$ cat config.mk
export PLATFORM = asap7
export DESIGN_NAME = alu_op_decode
export DESIGN_NICKNAME = d
export VERILOG_FILES = /design/src/rtl/alu_op_decode.sv
export SDC_FILE = /design/constraint.sdc
export NUM_CORES = 1
export LEC_CHECK = 0
export BUFFER_PORTS_ARGS = -buffer_cell BUFx2_ASAP7_75t_R
export CAP_MARGIN = 10
export CORE_UTILIZATION = 52
export CORNER = TC
export CTS_BUF_LIST = BUFx8_ASAP7_75t_R
export DETAILED_ROUTE_END_ITERATION = 10
export GPL_TIMING_DRIVEN = 0
export PLACE_DENSITY = 0.92
export SLEW_MARGIN = 10
export SYNTH_ARGS = -nofsm -noshare
export SYNTH_HDL_FRONTEND = slang
export SYNTH_SLANG_ARGS = --single-unit
$ cat constraint.sdc
# times in ps, capacitances in fF
create_clock -name clk -period 290 [get_ports clk]
set_input_delay 58 -clock clk [delete_from_list [all_inputs] [get_ports clk]]
set_output_delay 58 -clock clk [all_outputs]
set_load 0.5 [all_outputs]
$ cat src/rtl/alu_op_decode.sv
// alu_op_decode: decode stage turning 16-bit instruction words into ALU
// control packets, with one registered output packet and HALT/exception
// sequencing. Optional statistics counters are built only when the macro
// DECODE_STATS_EN is defined; otherwise stat_* are tied to zero.
module alu_op_decode #(
    parameter int STAT_W = 16
) (
    input  logic              clk,
    input  logic              rst,
    input  logic              in_valid,
    output logic              in_ready,
    input  logic [15:0]       instr,
    input  logic              flush,
    output logic              out_valid,
    input  logic              out_ready,
    output logic [4:0]        alu_op,
    output logic              alu_sign,
    output logic              imm_sel,
    output logic [15:0]       imm,
    output logic [2:0]        rs,
    output logic [2:0]        rt,
    output logic [2:0]        rd,
    output logic              ctrl_err,
    output logic              halted,
    output logic [STAT_W-1:0] stat_retired,
    output logic [STAT_W-1:0] stat_stall
);
    localparam logic [4:0] OP_SIIC = 5'd26, OP_RTI = 5'd27, OP_NOP = 5'd28, OP_HALT = 5'd29;

    typedef struct packed {
        logic [4:0]  op;
        logic        sign;
        logic        imm_sel;
        logic [15:0] imm;
        logic [2:0]  rs;
        logic [2:0]  rt;
        logic [2:0]  rd;
        logic        err;
    } pkt_t;

    typedef enum logic [1:0] {S_RUN, S_EXC, S_HALTED} state_t;

    state_t      state, state_nx;
    pkt_t        pkt, dec;
    logic [4:0]  opc;
    logic [15:0] s5, z5, s8, z8, s11;
    logic        pending_siic, ctrl, accept, retire;

    assign opc = instr[15:11];
    assign s5  = {{11{instr[4]}}, instr[4:0]};
    assign z5  = {11'd0, instr[4:0]};
    assign s8  = {{8{instr[7]}}, instr[7:0]};
    assign z8  = {8'd0, instr[7:0]};
    assign s11 = {{5{instr[10]}}, instr[10:0]};

    // An SIIC sitting in the output register counts as already entered
    assign pending_siic = out_valid && (pkt.op == OP_SIIC);
    assign ctrl   = out_valid && (pkt.op inside {OP_HALT, OP_SIIC, OP_RTI});
    assign in_ready = !flush && (state != S_HALTED) && (!out_valid || (out_ready && !ctrl));
    assign accept = in_valid && in_ready;
    assign retire = out_valid && out_ready && !flush;

    // Combinational decode of the incoming word, including illegal-sequence squash
    always_comb begin
        dec         = '0;
        dec.op      = OP_NOP;
        dec.sign    = 1'b1;
        dec.rs      = instr[10:8];
        dec.rt      = instr[7:5];
        dec.rd      = instr[4:2];
        case (opc)
            5'b00000: dec.op = OP_HALT;
            5'b00001: dec.op = OP_NOP;
            5'b00010: dec.op = OP_SIIC;
            5'b00011: dec.op = OP_RTI;
            5'b00100: begin dec.op = 5'd21; dec.imm_sel = 1'b1; dec.imm = s11; end
            5'b00101: begin dec.op = 5'd23; dec.imm_sel = 1'b1; dec.imm = s8;  end
            5'b00110: begin dec.op = 5'd22; dec.imm_sel = 1'b1; dec.imm = s11; end
            5'b00111: begin dec.op = 5'd24; dec.imm_sel = 1'b1; dec.imm = s8;  end
            5'b01000: begin dec.op = 5'd0;  dec.imm_sel = 1'b1; dec.imm = s5;  end
            5'b01001: begin dec.op = 5'd1;  dec.imm_sel = 1'b1; dec.imm = s5;  end
            5'b01010: begin dec.op = 5'd2;  dec.imm_sel = 1'b1; dec.imm = z5; dec.sign = 1'b0; end
            5'b01011: begin dec.op = 5'd3;  dec.imm_sel = 1'b1; dec.imm = z5; dec.sign = 1'b0; end
            5'b01100: begin dec.op = 5'd16; dec.imm_sel = 1'b1; dec.imm = s8;  end
            5'b01101: begin dec.op = 5'd17; dec.imm_sel = 1'b1; dec.imm = s8;  end
            5'b01110: begin dec.op = 5'd18; dec.imm_sel = 1'b1; dec.imm = s8;  end
            5'b01111: dec.op = 5'd25;
            5'b10000: begin dec.op = 5'd8;  dec.imm_sel = 1'b1; dec.imm = s5;  end
            5'b10001: begin dec.op = 5'd9;  dec.imm_sel = 1'b1; dec.imm = s5;  end
            5'b10010: begin dec.op = 5'd20; dec.imm_sel = 1'b1; dec.imm = z8;  end
            5'b10011: begin dec.op = 5'd10; dec.imm_sel = 1'b1; dec.imm = s5;  end
            5'b10100, 5'b10101, 5'b10110, 5'b10111: begin
                dec.op      = 5'd4 + {3'd0, opc[1:0]};
                dec.imm_sel = 1'b1;
                dec.imm     = z5;
                dec.sign    = 1'b0;
            end
            5'b11000: begin dec.op = 5'd19; dec.imm_sel = 1'b1; dec.imm = s8;  end
            5'b11001: dec.op = 5'd11;
            5'b11010: begin dec.op = 5'd4 + {3'd0, instr[1:0]}; dec.sign = 1'b0; end
            5'b11011: begin
                dec.op   = {3'd0, instr[1:0]};
                dec.sign = !instr[1];
            end
            5'b11100: dec.op = 5'd12;
            5'b11101: dec.op = 5'd13;
            5'b11110: dec.op = 5'd14;
            default:  begin dec.op = 5'd15; dec.sign = 1'b0; end
        endcase
        if (dec.op == OP_SIIC && (state == S_EXC || pending_siic)) begin
            dec.op  = OP_NOP;
            dec.err = 1'b1;
        end
        if (dec.op == OP_RTI && state == S_RUN && !pending_siic) begin
            dec.op  = OP_NOP;
            dec.err = 1'b1;
        end
    end

    // Single output register: flush beats accept, accept beats plain retire
    always_ff @(posedge clk) begin
        if (rst) begin
            out_valid <= 1'b0;
            pkt       <= '{op: OP_NOP, default: '0};
        end else if (flush) begin
            out_valid <= 1'b0;
        end else if (accept) begin
            out_valid <= 1'b1;
            pkt       <= dec;
        end else if (retire) begin
            out_valid <= 1'b0;
        end
    end

    // Control-state register
    always_ff @(posedge clk) begin
        if (rst) state <= S_RUN;
        else     state <= state_nx;
    end

    // Control-state transitions, only on retire
    always_comb begin
        state_nx = state;
        if (retire) begin
            case (state)
                S_RUN: begin
                    if (pkt.op == OP_HALT)      state_nx = S_HALTED;
                    else if (pkt.op == OP_SIIC) state_nx = S_EXC;
                end
                S_EXC: begin
                    if (pkt.op == OP_HALT)      state_nx = S_HALTED;
                    else if (pkt.op == OP_RTI)  state_nx = S_RUN;
                end
                default: state_nx = state;
            endcase
        end
    end

`ifdef DECODE_STATS_EN
    logic [STAT_W-1:0] retired_q, stall_q;

    // Free-running wrap-around retire and stall counters
    always_ff @(posedge clk) begin
        if (rst) begin
            retired_q <= '0;
            stall_q   <= '0;
        end else begin
            if (retire)               retired_q <= retired_q + 1'b1;
            if (in_valid && !in_ready) stall_q  <= stall_q + 1'b1;
        end
    end

    assign stat_retired = retired_q;
    assign stat_stall   = stall_q;
`else
    assign stat_retired = '0;
    assign stat_stall   = '0;
`endif

    assign alu_op   = pkt.op;
    assign alu_sign = pkt.sign;
    assign imm_sel  = pkt.imm_sel;
    assign imm      = pkt.imm;
    assign rs       = pkt.rs;
    assign rt       = pkt.rt;
    assign rd       = pkt.rd;
    assign ctrl_err = pkt.err;
    assign halted   = (state == S_HALTED);
endmodule

# Word-level counts from Yosys, hierarchy flattened
# Cells that the tools add are included.
[word_totals]
regBits = 36
latchBits = 0
mem_bits_rw = 0
rom_bits = 0
in_bits = 21
output_inout_bits = 68
wordCells = 99
n_memories = 0
[op_classes]
addsub = 2
multipliers = 0
div = 0
n_lt_le_gt_ge = 0
eq_ne = 40
n_shift = 0
muxes = 14
n_bitwise = 1
n_reduce_logical = 32
[ops]
columns = ["op", "count"]
rows = [
  ["one-hot mux 5 bit (28 select lines)", 1],
  ["== test 5 bit (second input constant)", 20],
  ["one-hot mux 17 bit (5 select lines)", 1],
  ["== test 5 x 4 -> 1 bit (second input constant)", 8],
  ["OR reduction 23 bit", 1],
  ["== test 5 x 3 -> 1 bit (second input constant)", 4],
  ["OR reduction 6 bit", 2],
  ["logical AND 1 bit", 11],
  ["== test 5 x 2 -> 1 bit (second input constant)", 2],
  ["2-to-1 mux 5 bit", 2],
  ["adder 3 x 2 -> 4 bit (first input constant)", 2],
  ["2-to-1 mux 2 bit", 4],
  ["inequality test 3 x 2 -> 1 bit (second input constant)", 2],
  ["== test 5 x 1 -> 1 bit (second input constant)", 1],
  ["logical NOT 1 bit", 5],
  ["logical NOT 5 bit", 1],
  ["OR reduction 5 bit", 1],
  ["2-to-1 mux 1 bit", 4],
  ["one-hot mux 2 bit (2 select lines)", 1],
  ["AND reduction 4 bit", 1],
  ["nonzero test 2 bit", 2],
  ["OR reduction 2 bit", 2],
  ["OR reduction 4 bit", 1],
  ["nonzero test 3 bit", 1],
  ["8 further kinds", 9],
]

# Depth between registers and ports, before layout
# Gate-level depths: netlist (run 1).
[depth]
ltp_word = 10
ltp_mapped = 8
mapped_depth_nobuf = 6

# Least setup slack after synthesis (run 1)
# OpenSTA, ideal clock, no wires.
[synth_timing]
kind = "register to register"
from = "reg pkt (netlist bit alu_op[1])"
to = "reg pkt (netlist bit imm[4])"
setup_ps = 17.3
t_arrival_ps = 253.9
required_ps = 272.7
setup_slack_ps = 18.8
path_stages_with_launch = 8
n_path_buf = 1
period_less_slack_ps = 271.2
path_cell_list = "DFFHQNx1 -> INVx4 -> OR3x1 -> AO221x2 -> NAND3x2 -> BUFx8 -> AO22x1 -> AND2x2"
[synth_via]
elab_chain_len = 9
word_cells_on_any_way = 11
classes_between = "eq/ne: 3; reduce/logical: 8"
[synth_lines]
columns = ["item", "line_no", "rtl"]
rows = [
  ["start, declared", "44", "pkt_t pkt, dec;"],
  ["start signal, assigned", "124", "pkt <= '{op: OP_NOP, default: '0};"],
  ["start signal, assigned", "129", "pkt <= dec;"],
  ["== test 5 bit", "58", "assign ctrl = out_valid && (pkt.op inside {OP_HALT, OP_SIIC, OP_RTI});"],
  ["nonzero test 3 bit *", "58", ""],
  ["logical AND 1 bit *", "58", ""],
  ["logical NOT 1 bit *", "59", "assign in_ready = !flush && (state != S_HALTED) && (!out_valid || (out_ready && !ctrl));"],
  ["logical AND 1 bit *", "59", ""],
  ["logical OR 1 bit *", "59", ""],
  ["logical AND 1 bit *", "59", ""],
  ["logical AND 1 bit *", "60", "assign accept = in_valid && in_ready;"],
  ["AND reduction 2 bit (no source line) *", "--", ""],
]
# Every way passes the cells marked *; elsewhere a longest branch is shown, timed or not.
# A chain may end at the register's enable or synchronous reset.

# Final worst setup path (run 1)
[layout_timing]
from = "reg pkt (netlist bit alu_op[1])"
to = "out in_ready"
[layout_via]
elab_chain_len = 7
word_cells_on_any_way = 9
classes_between = "eq/ne: 3; reduce/logical: 6"
[layout_lines]
columns = ["item", "line_no", "rtl"]
rows = [
  ["== test 5 bit", "58", ""],
  ["nonzero test 3 bit *", "58", ""],
  ["logical AND 1 bit *", "58", ""],
  ["logical NOT 1 bit *", "59", ""],
  ["logical AND 1 bit *", "59", ""],
  ["logical OR 1 bit *", "59", ""],
  ["logical AND 1 bit *", "59", ""],
  ["end, declared", "11", "output logic in_ready,"],
]
# Marked as above.

==> qor.csv, run 1 <==
metric;value;unit
CTS max path bufs;2;
nets@finish;394;
period utilization;0.994;
Worst EP arrival;230;ps
CTS Buf Count;5;
Final Hold Viols;0;
fin worst setup slack;1.77;ps
fin. max-slew vios;0;
Rel. slew slack;0.800;
skew final;1.57;ps
average wire per standard cell;1.61;um
synth unique cells;34;
worst hold endpoint;alu_op[1]$_SDFFE_PP0P_;
hold-fix buffers at CTS;0;
top post-synthesis cells by count;BUFx2, INVx1, DFFHQNx1;
xor/xnor share of the synthesized area;0.0106;
synthesis warning total;1;
PwrDens;8700;nW/um^2
post-synth top area share;0.299;
Worst Reg-to-Reg Cells;8;
CTS sink count;31;
Crit. End Element;primary output;
CP max FO;3;
# DRC;0;
Mean Syn Cell Area;0.112;sq um
register area share after synthesis;0.299;
detailed placement HPWL;528;um
Total GRT Usage;0.0878;
RSZ-0062 raised after global routing;true;
Reg-to-Reg End;imm[6]$_SDFFE_PP0P_;
area grow syn2layout;30.6;%
TNS Setup;0;ps
top-count cell post-synth;BUFx2;
Top FF cell, synth;DFFHQNx1;
vias in the first global route;2316;
Pre-antenna DRT Iters;4;
worst skew pair latency;46;ps
ANT nets after route;0;
Layout fillers;286;
CP startpoint kind;flop;
Core ar.;55.1;sq um
Vias;2618;
post-synthesis simple-gate area fraction;0.230;
IO buf count;55;
Worst EP required;232;ps
Mapped Cells;269;
Compound-Gate Fraction of Synth Area;0.267;
Leakage;37.8;nW
Post-Route WL;690;um
root buf cell;BUFx8;
starting density of the core;0.549;
slew of the pin with the lowest slew margin;64.1;ps
hold path start;rst;
final setup fails;0;
DIE HEIGHT;9.63;um
Tmin final;288;ps
Highest Clock Rate;3470;MHz
global placer's final weighted congestion;0.526;
#FFs+latches synth;31;
CTS tree;built;
largest net degree at the start of global routing;11;
ant diodes;0;
r2r setup slk;7;ps
grt ovf;0;
via density per instance;6.12;
largest family of logic cells by synthesized area;compound AO/OA/AOI/OAI gates;
worst ir drop on vdd;2930;uV
Max Cap Viol;0;
num ports;89;
Adder-Cell Fraction of Synth Area;0;
Place WS;-0.730;ps
Hold WC Path Type;input port to flop;
ys async rst share;0;
hold path depth;3;
die width;9.63;um
Die Area;92.6;sq um
1st-iter DRT viols;33;
clk slew on worst S/H paths;13;ps
top cells by area, synth;DFFHQNx1, BUFx2, OA211x2;
largest area contributor in the netlist;DFFHQNx1;
Setup crit start;alu_op[1]$_SDFFE_PP0P_;
global-route wire length before repair;1020;um
synthesized cell area;30.2;sq um
RR Startpoint;alu_op[1]$_SDFFE_PP0P_;
status;complete, no violations;
fraction of layout cells with a size suffix above 1;0.495;
number of placement rows;27;
Setup CP Type;flop to primary output;
CTS H-tree depth;2;
routing by layer:
| metal | GRT usage | wire [um] | vias up |
|---|---|---|---|
| M7 | 0 | 0 | - |
| M2 | 0.173 | 220 | 1287 |
| M4 | 0.0344 | 97 | 56 |
| M6 | 0 | 0 | 2 |
| M3 | 0.179 | 323 | 227 |
| M1 | - | - | 1044 |
| M5 | 0.0426 | 47 | 2 |
placed cells by master (no fill, tap or decap), types with 2 or more instances in the layout:
master    synthesis  routed
DFFHQNx1         31      31
OA21x2            8       8
AO21x1           16      16
OR5x1             2       2
AND4x1            2       2
BUFx3             1      12
TIELOx1           1      32
INVx2             1       2
AOI221x1          3       3
OR3x1            10      10
OR2x2            11      11
BUFx8             1       6
XOR2x2            2       2
OA211x2          23      23
NOR2x1            8       8
AO22x1            7       7
NAND2x1          17      17
AOI21x1           2       2
AND3x1            8       8
AND2x2           11      11
OAI21x1           3       3
AOI211x1          2       2
BUFx6f            2       3
INVx1            37      37
BUFx2            48     102
OR4x1             4       4
cell families (layout without fill, tap and decap cells):
family          count (synthesis)  in the layout
compound gates                 69             69
xor+xnor                        2              2
buf+inv                        91            165
flops                          31             31
other cells                     1             32
simple gates                   75             75
worst max-delay path, stage by stage (launching register included):
cell and delay (ps):
DFFHQNx1 69, INVx4 12, OR3x1 27, AO221x2 36
AND2x2 23, BUFx3 17
how the worst max path moves through the flow:
stage                                endpoint  slack, ps  cells past startpoint
after CTS                            in_ready          2                      5
after global placement    imm[5]$_SDFFE_PP0P_          2                      7
final                                in_ready          2                      5
after detailed placement  imm[6]$_SDFFE_PP0P_       -0.7                      7
after floorplan           imm[4]$_SDFFE_PP0P_         19                      7
after global routing                 in_ready         -3                      5
flip-flops by register name, indices dropped and copies added (netlist names):
register and flops:
imm_sel 1, alu_sign 1, ctrl_err 1, rs 3
out_valid 1, state 2, rd 3, rt 3
alu_op 5, imm 11
where the power goes:
group / internal, mW / switching, mW / leakage [nW]
logic: 0.0459 / 0.0386 / 29.3
clock network: 0.0722 / 0.0463 / 1.56
registers: 0.136 / 0.00411 / 6.90
total: 0.255 / 0.0890 / 37.8
stage by stage:
| stage | cells | power (mW) | area [sq um] | util | hold slack (ps) |
|---|---|---|---|---|---|
| after CTS | 420 | 0.340 | 38.7 | 0.702 | 40.7 |
| after detailed placement | 409 | 0.223 | 37.2 | 0.675 | 59.7 |
| final | 428 | 0.344 | 39.5 | 0.716 | 41.6 |
| after floorplan | 300 | 0.201 | 31.6 | - | 56.4 |
| after global routing | 428 | 0.352 | 39.5 | 0.716 | 41.7 |
| after global placement | 409 | 0.222 | 37.2 | 0.675 | 58.6 |
area by class of cell:
class                      count  area [sq um]  share of cell area
multi-input combinational    146          15.3               0.388
sequential                    31          9.04               0.229
timing repair buffer          66          5.04               0.128
buffer                        52          4.14               0.105
inverter                      39          1.76              0.0447
tap                           54          1.57              0.0399
tie                           32          1.40              0.0355
clock buffer                   6          1.05              0.0266
clock inverter                 2         0.131             0.00332
timing repair:
item	4_1_cts	5_1_grt
setup buffers	3	7
resized for setup	0	4
gates cloned	0	1
setup endpoints to repair	1	10
pin swaps	2	2
Power figures use the tool's default switching activity.
==> run 2: changes to the inputs <==
==> config.mk (replaced) <==
export PLATFORM = asap7
export DESIGN_NAME = alu_op_decode
export DESIGN_NICKNAME = d
export VERILOG_FILES = /design/src/rtl/alu_op_decode.sv
export SDC_FILE = /design/constraint.sdc
export NUM_CORES = 1
export LEC_CHECK = 0
export ABC_AREA = 1
export BUFFER_PORTS_ARGS = -buffer_cell BUFx2_ASAP7_75t_R
export CAP_MARGIN = 10
export CORE_UTILIZATION = 54
export CORNER = TC
export CTS_BUF_LIST = BUFx8_ASAP7_75t_R
export DETAILED_ROUTE_END_ITERATION = 10
export GPL_TIMING_DRIVEN = 0
export PLACE_DENSITY = 0.91
export SYNTH_ARGS = -nofsm -noshare
export SYNTH_HDL_FRONTEND = slang
export SYNTH_SLANG_ARGS = --single-unit
==> run 2 against run 1 <==
Against the previous run: flip-flop and latch count did not move; first-iteration DRC count fell by 24%; global-route usage fell by 0.46 points; worst setup slack improved by 7.3 ps; hold slack got worse by 14 ps; critical path type unchanged; largest power group unchanged.
==> qor.csv, run 2 <==
metric;value;unit
Die Area;106;sq um
nets@finish;464;
1st-iter DRT viols;25;
max reg flops;11;
Tmin final;281;ps
commonest non-fill, non-tap cells in the layout;BUFx2, INVx1, NAND2x1, AOI21x1, TIELOx1;
CP cell instances;NOR2x1, AOI21x1, AOI21x1, NOR2x2, BUFx2;
synthesis warning total;1;
register area share after synthesis;0.242;
Vias;2841;
synthesized cell area;37.4;sq um
slew of the pin with the lowest slew margin;68.7;ps
Worst path most repeated cell;AOI21x1;
TNS Setup;0;ps
Hold WC Path Type;input port to flop;
final setup fails;0;
post-synth top area share;0.242;
Placement Cell Area;44.3;sq um
Layout fillers;365;
CTS Buf Count;5;
critical path's slowest cell;DFFHQNx1;
Mapped Cells;349;
root buf cell;BUFx8;
top post-synthesis cells by count;INVx1, NAND2x1, BUFx2;
top cells by area, synth;DFFHQNx1, AOI21x1, NAND2x1;
via density per instance;5.64;
Post-Place Cells;492;
r2r setup slk;18;ps
largest area contributor in the netlist;DFFHQNx1;
sw frac;0.314;
Final Hold Viols;0;
# DRC;0;
CTS sink count;31;
ant diodes;0;
top-count cell post-synth;INVx1;
CTS H-tree depth;2;
number of placement rows;30;
ANT nets after route;0;
grt ovf;0;
Mean Syn Cell Area;0.107;sq um
non-filler instance count after layout;504;
Worst EP required;232;ps
skew final;1.74;ps
CP startpoint kind;flop;
area grow syn2layout;22.4;%
Core ar.;66.9;sq um
num ports;89;
largest net degree at the start of global routing;11;
Final Cell Area;45.7;sq um
period utilization;0.969;
detailed placement HPWL;597;um
Total GRT Usage;0.0832;
Post-Route WL;711;um
starting density of the core;0.558;
hold-fix buffers at CTS;0;
global-route wire length before repair;1170;um
worst skew pair latency;46;ps
synth unique cells;25;
PwrDens;7620;nW/um^2
Rel. slew slack;0.785;
clock share of power;0.312;
Sw Pwr;0.109;mW
Comb pwr share;0.288;
total power;0.348;mW
Place WS;-3.92;ps
Crit. End Element;primary output;
Setup CP Type;flop to primary output;
Top FF cell, synth;DFFHQNx1;
CP max FO;4;
global placer's final weighted congestion;0.566;
CTS tree;built;
fin worst setup slack;9.02;ps
Leakage;40.3;nW
fraction of layout cells with a size suffix above 1;0.318;
Pre-antenna DRT Iters;3;
fin. max-slew vios;0;
ys async rst share;0;
IO buf count;52;
worst ir drop on vdd;2410;uV
Highest Clock Rate;3560;MHz
status;complete, no violations;
average wire per standard cell;1.41;um
#FFs+latches synth;31;
Worst EP arrival;223;ps
CP max stage delay;65;ps
DIE HEIGHT;10.3;um
P_int;0.239;mW
vias in the first global route;2722;
clk slew on worst S/H paths;14;ps
RSZ-0062 raised after global routing;false;
die width;10.3;um
Max Cap Viol;0;
CTS max path bufs;2;
commonest non-fill, non-tap cell in the layout;BUFx2;
sequential share of power;0.400;
-- run 2: cell count changes in the layout (fill, tap and decap cells not counted), moves of 7 or more --
cell | previous run | this run
AOI21x1 | 2 | 38
NAND2x1 | 17 | 50
OA211x2 | 23 | 0
OAI21x1 | 3 | 25
INVx1 | 37 | 58
NOR2x1 | 8 | 28
OR2x2 | 11 | 0
NAND3x1 | 0 | 10
OR3x1 | 10 | 0
AO21x1 | 16 | 7
AO22x1 | 7 | 0
-- run 2: layout make-up --
cell class / instances / area [sq um] / share of cell area
Buffer: 53 / 4.16 / 0.0909
Clock buffer: 5 / 0.875 / 0.0191
Clock inverter: 3 / 0.190 / 0.00414
Inverter: 61 / 2.76 / 0.0602
Multi-Input combinational cell: 203 / 21.4 / 0.469
Sequential cell: 31 / 9.04 / 0.198
Tap cell: 60 / 1.75 / 0.0383
Tie cell: 32 / 1.40 / 0.0306
Timing Repair Buffer: 56 / 4.14 / 0.0905
-- run 2: kinds of logic (layout without fill, tap and decap cells) --
kind of cell / after synthesis / in the layout / synth area share
flops: 31 / 31 / 0.242
other cells: 1 / 32 / 0.00117
buf+inv: 114 / 178 / 0.185
compound gates: 80 / 80 / 0.249
simple gates: 123 / 123 / 0.323
-- run 2: repair_timing --
item,4_1_cts,5_1_grt
pin swaps,1,4
setup buffers,0,4
resized for setup,0,1
setup endpoints to repair,1,1
-- run 2: critical path: cells and delay by family, from the launching register on --
kind / cells / cell delay (ps)
AOI/OAI and AO/OA: 2 / 43
buffers and inverters: 1 / 21
DFF: 1 / 65
and+or+nand+nor: 2 / 47
-- run 2: metrics by stage --
stage / hold WS [ps] / utilization
2_1_floorplan: 51.5 / -
3_3_place_gp: 52.8 / 0.661
3_5_place_dp: 53.3 / 0.661
4_1_cts: 27.2 / 0.677
5_1_grt: 27.5 / 0.683
6_report: 27.1 / 0.683
-- run 2: power groups by stage --
stage	clock network [mW]	logic (mW)	registers [mW]
finish	0.109	0.100	0.139
global route	0.114	0.106	0.140
CTS	0.110	0.0984	0.139
detailed placement	0	0.0981	0.143
global placement	0	0.0969	0.143
floorplan	0	0.0775	0.143
-- run 2: layer usage --
layer,track usage,wire length (um),up-vias
M7,0,0,-
M4,0.0210,65,53
M1,-,-,1203
M2,0.176,260,1415
M3,0.169,346,170
M6,0,0,0
M5,0.0362,39,0
-- run 2: worst paths after layout --
path	endpoint	start	cells after the start
hold / removal	out_valid$_SDFFE_PP0P_	flush	2
setup reg to reg	rs[1]$_SDFFE_PP0P_	alu_op[3]$_SDFFE_PP1P_	9
setup / recovery	in_ready	alu_op[3]$_SDFFE_PP1P_	5
hold reg to reg	rs[2]$_SDFFE_PP0P_	rs[2]$_SDFFE_PP0P_	1
